`src/rtl/ex_div_seq_if.sv`:
```
// Handshake and operand bundle between the EX stage and the iterative divider.
interface ex_div_seq_if;
    localparam int unsigned XLEN = 32;

    logic              start_ex;
    logic [1:0]        div_op_ex;
    logic [XLEN-1:0]   rs1_sel;
    logic [XLEN-1:0]   rs2_sel;
    logic              hold_ex;
    logic              abort;
    logic              div_stall;
    logic              div_done;
    logic [XLEN-1:0]   div_result;

    modport master (
        output start_ex, div_op_ex, rs1_sel, rs2_sel, hold_ex, abort,
        input  div_stall, div_done, div_result
    );

    modport slave (
        input  start_ex, div_op_ex, rs1_sel, rs2_sel, hold_ex, abort,
        output div_stall, div_done, div_result
    );
endinterface

```
`src/rtl/ex_div_seq.sv`:
```
// RV32M DIV/DIVU/REM/REMU sequencer: restoring shift-subtract, one quotient bit
// per cycle, stalling EX while it iterates and presenting a one-cycle result.
module ex_div_seq (
    input  logic        clk,
    input  logic        rst_n,
    ex_div_seq_if.slave div_if
);
    localparam int unsigned XLEN  = 32;
    localparam int unsigned CNT_W = $clog2(XLEN);

    typedef enum logic [1:0] {
        S_IDLE = 2'd0,
        S_CALC = 2'd1,
        S_DONE = 2'd2
    } state_t;

    state_t            state_q, state_d;
    logic [CNT_W-1:0]  cnt_q, cnt_d;
    logic [XLEN-1:0]   rem_q, rem_d;
    logic [XLEN-1:0]   quo_q, quo_d;
    logic [XLEN-1:0]   dvs_q, dvs_d;
    logic              neg_quo_q, neg_quo_d;
    logic              neg_rem_q, neg_rem_d;
    logic              is_rem_q, is_rem_d;
    logic [XLEN-1:0]   result_q, result_d;

    logic              stall_c;
    logic              is_signed_c;
    logic [XLEN-1:0]   mag_a_c, mag_b_c;
    logic [XLEN:0]     trial_c;
    logic              q_bit_c;
    logic [XLEN-1:0]   rem_nx_c, quo_nx_c;

    // State and datapath registers
    always_ff @(posedge clk or negedge rst_n) begin
        if (!rst_n) begin
            state_q   <= S_IDLE;
            cnt_q     <= '0;
            rem_q     <= '0;
            quo_q     <= '0;
            dvs_q     <= '0;
            neg_quo_q <= 1'b0;
            neg_rem_q <= 1'b0;
            is_rem_q  <= 1'b0;
            result_q  <= '0;
        end else begin
            state_q   <= state_d;
            cnt_q     <= cnt_d;
            rem_q     <= rem_d;
            quo_q     <= quo_d;
            dvs_q     <= dvs_d;
            neg_quo_q <= neg_quo_d;
            neg_rem_q <= neg_rem_d;
            is_rem_q  <= is_rem_d;
            result_q  <= result_d;
        end
    end

    // Next-state, iteration step and stall request
    always_comb begin
        state_d   = state_q;
        cnt_d     = cnt_q;
        rem_d     = rem_q;
        quo_d     = quo_q;
        dvs_d     = dvs_q;
        neg_quo_d = neg_quo_q;
        neg_rem_d = neg_rem_q;
        is_rem_d  = is_rem_q;
        result_d  = result_q;
        stall_c   = 1'b0;

        is_signed_c = ~div_if.div_op_ex[0];
        mag_a_c = (is_signed_c && div_if.rs1_sel[XLEN-1]) ? XLEN'(-div_if.rs1_sel) : div_if.rs1_sel;
        mag_b_c = (is_signed_c && div_if.rs2_sel[XLEN-1]) ? XLEN'(-div_if.rs2_sel) : div_if.rs2_sel;

        // Restoring step: the partial remainder never reaches the divisor, so the difference fits XLEN bits
        trial_c  = {rem_q, quo_q[XLEN-1]};
        q_bit_c  = (trial_c >= {1'b0, dvs_q});
        rem_nx_c = q_bit_c ? XLEN'(trial_c - {1'b0, dvs_q}) : trial_c[XLEN-1:0];
        quo_nx_c = {quo_q[XLEN-2:0], q_bit_c};

        case (state_q)
            S_IDLE: begin
                if (div_if.start_ex && !div_if.abort) begin
                    stall_c   = 1'b1;
                    is_rem_d  = div_if.div_op_ex[1];
                    neg_quo_d = is_signed_c & (div_if.rs1_sel[XLEN-1] ^ div_if.rs2_sel[XLEN-1]);
                    neg_rem_d = is_signed_c & div_if.rs1_sel[XLEN-1];
                    dvs_d     = mag_b_c;
                    quo_d     = mag_a_c;
                    rem_d     = '0;
                    cnt_d     = '0;
                    if (div_if.rs2_sel == '0) begin
                        result_d = div_if.div_op_ex[1] ? div_if.rs1_sel : '1;
                        state_d  = S_DONE;
                    end else if (is_signed_c && (div_if.rs1_sel == 32'h8000_0000) &&
                                 (div_if.rs2_sel == 32'hFFFF_FFFF)) begin
                        result_d = div_if.div_op_ex[1] ? '0 : 32'h8000_0000;
                        state_d  = S_DONE;
                    end else begin
                        state_d  = S_CALC;
                    end
                end
            end
            S_CALC: begin
                stall_c = 1'b1;
                rem_d   = rem_nx_c;
                quo_d   = quo_nx_c;
                cnt_d   = cnt_q + CNT_W'(1);
                if (cnt_q == CNT_W'(XLEN - 1)) begin
                    state_d = S_DONE;
                    if (is_rem_q) result_d = neg_rem_q ? XLEN'(-rem_nx_c) : rem_nx_c;
                    else          result_d = neg_quo_q ? XLEN'(-quo_nx_c) : quo_nx_c;
                end
            end
            S_DONE: begin
                if (!div_if.hold_ex) begin
                    state_d  = S_IDLE;
                    result_d = '0;
                end
            end
            default: begin
                state_d  = S_IDLE;
                result_d = '0;
            end
        endcase

        // Flush wins over everything, including a start in the same cycle
        if (div_if.abort) begin
            state_d  = S_IDLE;
            result_d = '0;
        end
    end

    assign div_if.div_stall  = stall_c;
    assign div_if.div_done   = (state_q == S_DONE);
    assign div_if.div_result = result_q;

endmodule

```
`src/flat_wrapper.sv`:
```
// flat-port wrapper written by rule: the top's interface ports become plain ports
module ex_div_seq_flat 
  (clk, rst_n, div_if_start_ex, div_if_div_op_ex, div_if_rs1_sel, div_if_rs2_sel, div_if_hold_ex, div_if_abort, div_if_div_stall, div_if_div_done, div_if_div_result);
  ex_div_seq_if div_if_i ();
  input  logic clk;
  input  logic rst_n;
  input wire logic [$bits(div_if_i.start_ex)-1:0] div_if_start_ex;
  input wire logic [$bits(div_if_i.div_op_ex)-1:0] div_if_div_op_ex;
  input wire logic [$bits(div_if_i.rs1_sel)-1:0] div_if_rs1_sel;
  input wire logic [$bits(div_if_i.rs2_sel)-1:0] div_if_rs2_sel;
  input wire logic [$bits(div_if_i.hold_ex)-1:0] div_if_hold_ex;
  input wire logic [$bits(div_if_i.abort)-1:0] div_if_abort;
  output wire logic [$bits(div_if_i.div_stall)-1:0] div_if_div_stall;
  output wire logic [$bits(div_if_i.div_done)-1:0] div_if_div_done;
  output wire logic [$bits(div_if_i.div_result)-1:0] div_if_div_result;
  assign div_if_i.start_ex = div_if_start_ex;
  assign div_if_i.div_op_ex = div_if_div_op_ex;
  assign div_if_i.rs1_sel = div_if_rs1_sel;
  assign div_if_i.rs2_sel = div_if_rs2_sel;
  assign div_if_i.hold_ex = div_if_hold_ex;
  assign div_if_i.abort = div_if_abort;
  assign div_if_div_stall = div_if_i.div_stall;
  assign div_if_div_done = div_if_i.div_done;
  assign div_if_div_result = div_if_i.div_result;
  ex_div_seq u_core (.clk(clk), .rst_n(rst_n), .div_if(div_if_i));
endmodule
```
`config.mk`:
```
export PLATFORM = asap7
export DESIGN_NAME = ex_div_seq_flat
export DESIGN_NICKNAME = d
export VERILOG_FILES = /design/src/rtl/ex_div_seq_if.sv /design/src/rtl/ex_div_seq.sv /design/src/flat_wrapper.sv
export SDC_FILE = /design/constraint.sdc
export NUM_CORES = 1
export LEC_CHECK = 0
export ABC_AREA = 1
export BUFFER_PORTS_ARGS = -buffer_cell BUFx2_ASAP7_75t_R
export CORE_ASPECT_RATIO = 0.9
export CORE_MARGIN = 2.5
export CORE_UTILIZATION = 57
export CORNER = BC
export CTS_BUF_LIST = BUFx4_ASAP7_75t_R BUFx8_ASAP7_75t_R BUFx16f_ASAP7_75t_R
export DETAILED_ROUTE_END_ITERATION = 16
export PLACE_DENSITY = 0.81
export RECOVER_POWER = 100
export SLEW_MARGIN = 10
export SYNTH_ARGS = -nofsm -noshare
export SYNTH_HDL_FRONTEND = slang
export SYNTH_SLANG_ARGS = --single-unit
```
`constraint.sdc`:
```
# times in ps, capacitances in fF
create_clock -name clk -period 345 [get_ports clk]
set_input_delay 17.25 -clock clk [delete_from_list [all_inputs] [get_ports clk]]
set_output_delay 17.25 -clock clk [all_outputs]
set_load 1 [all_outputs]
```
==> results of run 1 <==
[worst min-delay path, stage by stage]
cell and delay, ps:
BUFx2 10, BUFx2 11, BUFx2 12, BUFx2 12, BUFx2 57
[cell usage in the layout, fill, tap and decap left out, types with 4 or more instances in the layout]
cell,n
AND2x2,46
AND3x1,49
AND4x1,15
AND5x1,11
AO21x1,144
AO22x1,7
AO32x1,37
AOI21x1,141
AOI22x1,5
BUFx12f,4
BUFx16f,16
BUFx2,378
BUFx3,404
BUFx6f,26
DFFASRHQNx1,138
INVx1,246
INVx2,23
INVx4,5
NAND2x1,274
NAND2x2,40
NAND3x1,14
NOR2x1,215
NOR2x2,29
NOR3x1,12
OA211x2,6
OA21x2,62
OAI21x1,184
OAI22x1,6
OR2x2,8
OR3x1,5
OR4x1,7
OR5x1,4
TIEHIx1,138
XNOR2x1,7
XNOR2x2,33
XOR2x2,97
[layer usage]
layer  vias up  part of all wire, %
M7           -                0.013
M4         313                   17
M6           6                 0.14
M2       11836                   28
M3        2484                   51
M5          14                  4.5
M1        8028                    -
[state kept, by name, summed over array words and instances (netlist names)]
register,cells
u_core.dvs_q,32
u_core.state_q,2
u_core.neg_quo_q,1
u_core.is_rem_q,1
u_core.quo_q,32
u_core.rem_q,32
u_core.div_if.div_result,32
u_core.cnt_q,5
u_core.neg_rem_q,1
[through the flow]
step	util (%)	worst slack, ps	hold slack [ps]	instances	cell area [um^2]
3_3_place_gp	69.6	-38.1	41.4	2638	274
5_1_grt	78.3	-66.6	1.97	2995	308
2_1_floorplan	-	-39.4	0.347	2104	236
3_5_place_dp	69.6	-46.6	41.2	2638	274
6_report	78.3	-62.3	4.24	2995	308
4_1_cts	77.7	-41.7	0.0230	2981	305
[final cells by class]
cell class	count	area, um^2	area share [%]
tie cells	138	6.04	1.96
clock inverters	11	0.860	0.279
repair buffers	813	67.9	22.0
flip-flops and latches	138	52.3	17.0
well taps	138	4.02	1.31
multi-input cells	1471	159	51.7
inverters	266	11.9	3.87
clock buffers	20	5.76	1.87
[final timing paths]
kind / endpoint / slack [ps] / depth (start not counted)
max: u_core.div_if.div_result[27]$_DFFE_PN0P_ / -62 / 22
min: u_core.div_if.div_result[28]$_DFFE_PN0P_ / 4 / 5
max reg2reg: u_core.div_if.div_result[27]$_DFFE_PN0P_ / -62 / 22
min reg2reg: u_core.quo_q[3]$_DFFE_PN0P_ / 44 / 1
max in group asynchronous: u_core.rem_q[8]$_DFFE_PN0P_ / 260 / 5
min in group clk: u_core.quo_q[17]$_DFFE_PN0P_ / 4 / 6
[cell families (layout without fill, tap and decap cells)]
logic type      count (synthesis)  after routing
compound gates                597            597
xor+xnor                      137            137
fa+ha+maj                       2              2
buf+inv                       357           1110
flops                         138            138
other cells                     1            138
simple gates                  735            735
[timing repair]
action                                  in CTS  in global routing
gates resized for setup                     35                 25
endpoints found under the setup margin      29                 31
gates cloned                                 2                  0
hold buffers                               267                  1
setup buffers                               43                 16
hold endpoints to repair                   156                  1
pin swaps                                   68                 32
==> impl_metrics.toml, run 1 <==
[floorplan]
dieArea_um2 = 629
die_x_um = 26.2
rows = 69
start_util_pct = 58.4
fp.dieH_um = 24.0
core_um2 = 393
ios = 105

[clock_tree]
cts.clk_slew.worst_paths_ps = 11
clk_latency_ps = 87
cts_buffers = 17
cts_root_buf = "BUFx4"
clock-sinks = 138
cts_max_level = 4
tritoncts = "done"
clk_path_buf_depth = 2

[logic_synthesis]
synth_fa_ha_area_share_pct = 0.146
synth_compound_area_share_pct = 28.4
synthFlopType = "DFFASRHQNx1"
ys_seq_area_share_pct = 22.8
ys_async_sr_fraction_pct = 100
yosys.area_share.simple_pct = 30.3
synth_most_common_cell = "NAND2x1"
synth_comb_area_leader = "simple AND/OR/NAND/NOR gates"
synth_area_leader_cell = "DFFASRHQNx1"
synth_common_cells = "NAND2x1 (294), INVx1 (254), NOR2x1 (226), OAI21x1 (184), AO21x1 (144)"
avgSynthCellArea_um2 = 0.117
netlist_area_um2 = 230
synth_xor_area_share_pct = 9.61
synthCells = 1967
ys_top_cells_by_area = "DFFASRHQNx1 (23%), NAND2x1 (11%), OAI21x1 (9.3%)"
synthDistinctLibCells = 44
netlist.area_leader.share_pct = 22.8
ys_warn_count = 1
synth_seq_cells = 138

[sta]
fin_ws_ps = -62.3
rsz0062_at_grt = "true"
finalCriticalPeriod_ps = 407
drv_slew = 0
tns_ps = -1557
hold_viol_final = 0
tightest_slew_ps = 256
slew_headroom_pct = 20.0
setup_viol = 32
fin_skew_ps = 10.6
finalCritPeriodShare_pct = 118
max_freq_mhz = 2460

[setup_path]
crit_required_ps = 410
slowest_delay_ps = 50
crit_fanout = 7
crit_buf_inv = 3
critical_path.most_common_cell = "NAND2x1"
start_kind = "flip-flop"
cp-end-kind = "flip-flop"
critical_path_class = "flip-flop to flip-flop"
r2r-start = "u_core.rem_q[4]$_DFFE_PN0P_"
crit_slowest_cell = "DFFASRHQNx1"
startpoint = "u_core.rem_q[4]$_DFFE_PN0P_"
worst_ep_arrival_time_ps = 473
cp_cell_sequence = "XNOR2x1 -> NAND2x1 -> NOR2x2 -> NAND2x2 -> BUFx3 -> NOR3x1 -> NAND2x1 -> NAND2x1 -> AOI21x1 -> BUFx3 -> NAND2x1 -> NAND2x2 -> NOR2x1 -> NAND2x1 -> NOR2x1 -> AOI21x1 -> INVx2 -> NAND2x1 -> OAI21x1 -> OAI21x1 -> AOI21x1 -> OAI21x1"
crit_family = "simple AND/OR/NAND/NOR gates"

[job]
cap_violations = 0

[global_routing]
overflow = 0
gr-usage-m3_pct = 29.1
top_usage_layer = "M3"
grt_use_total_pct = 13.8
grt_pass1_vias = 20374
use_m2_pct = 28.6
grt_pass1_wl_mm = 11.1
m4_usage_pct = 5.18
grt_max_degree = 66

[hold_path]
hold_class = "input pin to asynchronous set/reset pin"

[placement]
io_buffers = 104
globalplace.congestion = 0.625
dp_hpwl_mm = 5.15

[outcome]
status = "finished, violations left"
violations = "setup timing"

[finish]
diodes = 0
drive_above_1_share_pct = 41.8
nets = 2917
area_growth_pct = 34.1
fillers = 1507

[detailed_routing]
vias = 22681
routed_wirelength_mm = 7.64
dr.first_iter.drc_count = 523
wl_m3_mm = 3.86
wl_per_cell_um = 2.55
dr.pass1.iters = 4
drcViolationCount = 0
via_per_inst = 7.57
wl_m4_mm = 1.32
ant_nets = 0
wl_m2_mm = 2.11
Power of run 1 is not shown: default switching activity piles up to over one toggle a cycle in this logic, so the estimate is an artifact.
==> run 2: changes to the inputs <==
SKIP_CTS_REPAIR_TIMING = 1   (was default)
==> run 2 against run 1 <==
  * The flow finishes with violations (hold timing, setup timing)
  * Clock skew grew 12 ps
  * Core utilization down 1.2 points
  * Non-clock buffer count is 37 lower
  * Maximum frequency fell by 1.1%
  * Sequential share of layout area increased by 0.26 points
  * Worst setup slack got worse by 4.4 ps
  * Critical path depth fell by 1
  * Global-route usage fell by 1.9 points
  * Wire length is 5.5% lower
  * Register-to-register slack lost 4 ps
  * Die area is the same
  * Worst hold slack got worse by 11 ps
  * Largest cell class unchanged
==> impl_metrics.toml, run 2 (synthesis results as in run 1) <==
[sta]
fin_ws_ps = -66.7
hold_viol_final = 12
tightest_slew_ps = 243
whs_ps = -6.90
rsz0062_at_grt = "true"
finalCritPeriodShare_pct = 119
drv_slew = 0
finalCriticalPeriod_ps = 412
fin_skew_ps = 22.1
max_freq_mhz = 2430
slew_headroom_pct = 24.0
setup_viol = 32

[floorplan]
fp.dieH_um = 24.0
dieArea_um2 = 629
core_um2 = 393
rows = 69
die_x_um = 26.2
start_util_pct = 58.4
ios = 105

[setup_path]
crit_fanout = 7
critical_path_class = "flip-flop to flip-flop"
worst_ep_arrival_time_ps = 475
start_kind = "flip-flop"
crit_required_ps = 409
cp-end-kind = "flip-flop"

[finish]
drive_above_1_share_pct = 40.6
final_common_cell = "BUFx3"
finalNonFillerCells = 2958
area_growth_pct = 32.0
final_cell_mix = "BUFx3 (394), BUFx2 (362), NAND2x1 (282)"
nets = 2880
fillers = 1592
postLayoutCoreUtil_pct = 77.1
diodes = 0

[global_routing]
grt_pass1_vias = 18085
grt_max_degree = 66
grt_pass1_wl_mm = 9.56
grt_use_total_pct = 11.9
overflow = 0

[clock_tree]
tritoncts = "done"
clock-sinks = 138
cts.clk_slew.worst_paths_ps = 11
cts_max_level = 4
cts_root_buf = "BUFx4"
cts_buffers = 17
clk_latency_ps = 94
clk_path_buf_depth = 2

[placement]
dp_hpwl_mm = 5.15
io_buffers = 104
dp_cells = 2638
globalplace.congestion = 0.625

[detailed_routing]
wl_per_cell_um = 2.44
routed_wirelength_mm = 7.22
wl_m4_mm = 1.24
wl_m2_mm = 2.06
vias = 22013
via_per_inst = 7.44
dr.first_iter.drc_count = 453
wl_m3_mm = 3.65
dr.pass1.iters = 4
drcViolationCount = 0
ant_nets = 0

[job]
cap_violations = 0

[outcome]
status = "finished, violations left"
violations = "hold timing, setup timing"

[hold_path]
hold_class = "input pin to flip-flop"
-- run 2: path summary, 6_finish.rpt --
kind,start,endpoint,slack [ps],cells after the start
min in group asynchronous,rst_n,u_core.div_if.div_result[7]$_DFFE_PN0P_,13,6
hold / removal,div_if_rs2_sel[16],u_core.dvs_q[16]$_DFFE_PN0P_,-7,6
hold reg to reg,u_core.quo_q[3]$_DFFE_PN0P_,u_core.quo_q[3]$_DFFE_PN0P_,44,1
setup reg to reg,u_core.dvs_q[13]$_DFFE_PN0P_,u_core.div_if.div_result[15]$_DFFE_PN0P_,-67,21
max in group asynchronous,rst_n,u_core.dvs_q[17]$_DFFE_PN0P_,235,6
setup / recovery,u_core.dvs_q[13]$_DFFE_PN0P_,u_core.div_if.div_result[15]$_DFFE_PN0P_,-67,21
-- run 2: final cells by class --
type                       instances  area [um^2]  share of cell area (%)
clock inverter                    11        0.860                   0.284
tap                              138         4.02                    1.33
inverter                         266         11.9                    3.94
clock buffer                      20         5.76                    1.90
multi-input combinational       1471          158                    52.2
sequential                       138         52.3                    17.3
timing repair buffer             776         64.1                    21.1
tie                              138         6.04                    1.99
-- run 2: worst max-delay path: stages, from the launching register on --
cell,delay [ps]
DFFASRHQNx1,54
BUFx3,21
NAND2x1,14
AOI21x1,12
INVx1,9
OAI21x1,11
AOI21x1,15
BUFx3,17
OAI21x1,11
AOI21x1,19
BUFx6f,20
NAND2x2,7
NAND2x1,13
NOR2x1,19
NAND2x2,19
NOR2x2,12
AOI21x1,20
BUFx3,19
XOR2x2,23
AO21x1,16
AOI21x1,9
OAI21x1,10
-- run 2: stage by stage --
stage / area, um^2 / setup slack (ps) / setup TNS [ps] / hold WS (ps)
2_1_floorplan: 236 / -39.4 / -795 / 0.347
3_3_place_gp: 274 / -38.1 / -837 / 41.4
3_5_place_dp: 274 / -46.6 / -992 / 41.2
4_1_cts: 280 / -51.9 / -1173 / -49.0
5_1_grt: 303 / -74.9 / -1865 / -8.42
6_report: 303 / -66.7 / -1645 / -6.90
-- run 2: layer usage --
layer / track usage (%) / part of all wire, % / vias to the layer above
M1: - / - / 7955
M2: 26.1 / 29 / 11584
M3: 24.1 / 51 / 2223
M4: 4.89 / 17 / 229
M5: 3.06 / 3.6 / 12
M6: 0 / 0.028 / 10
M7: 0 / 0.12 / -
Power of run 2 is left out for the same reason.
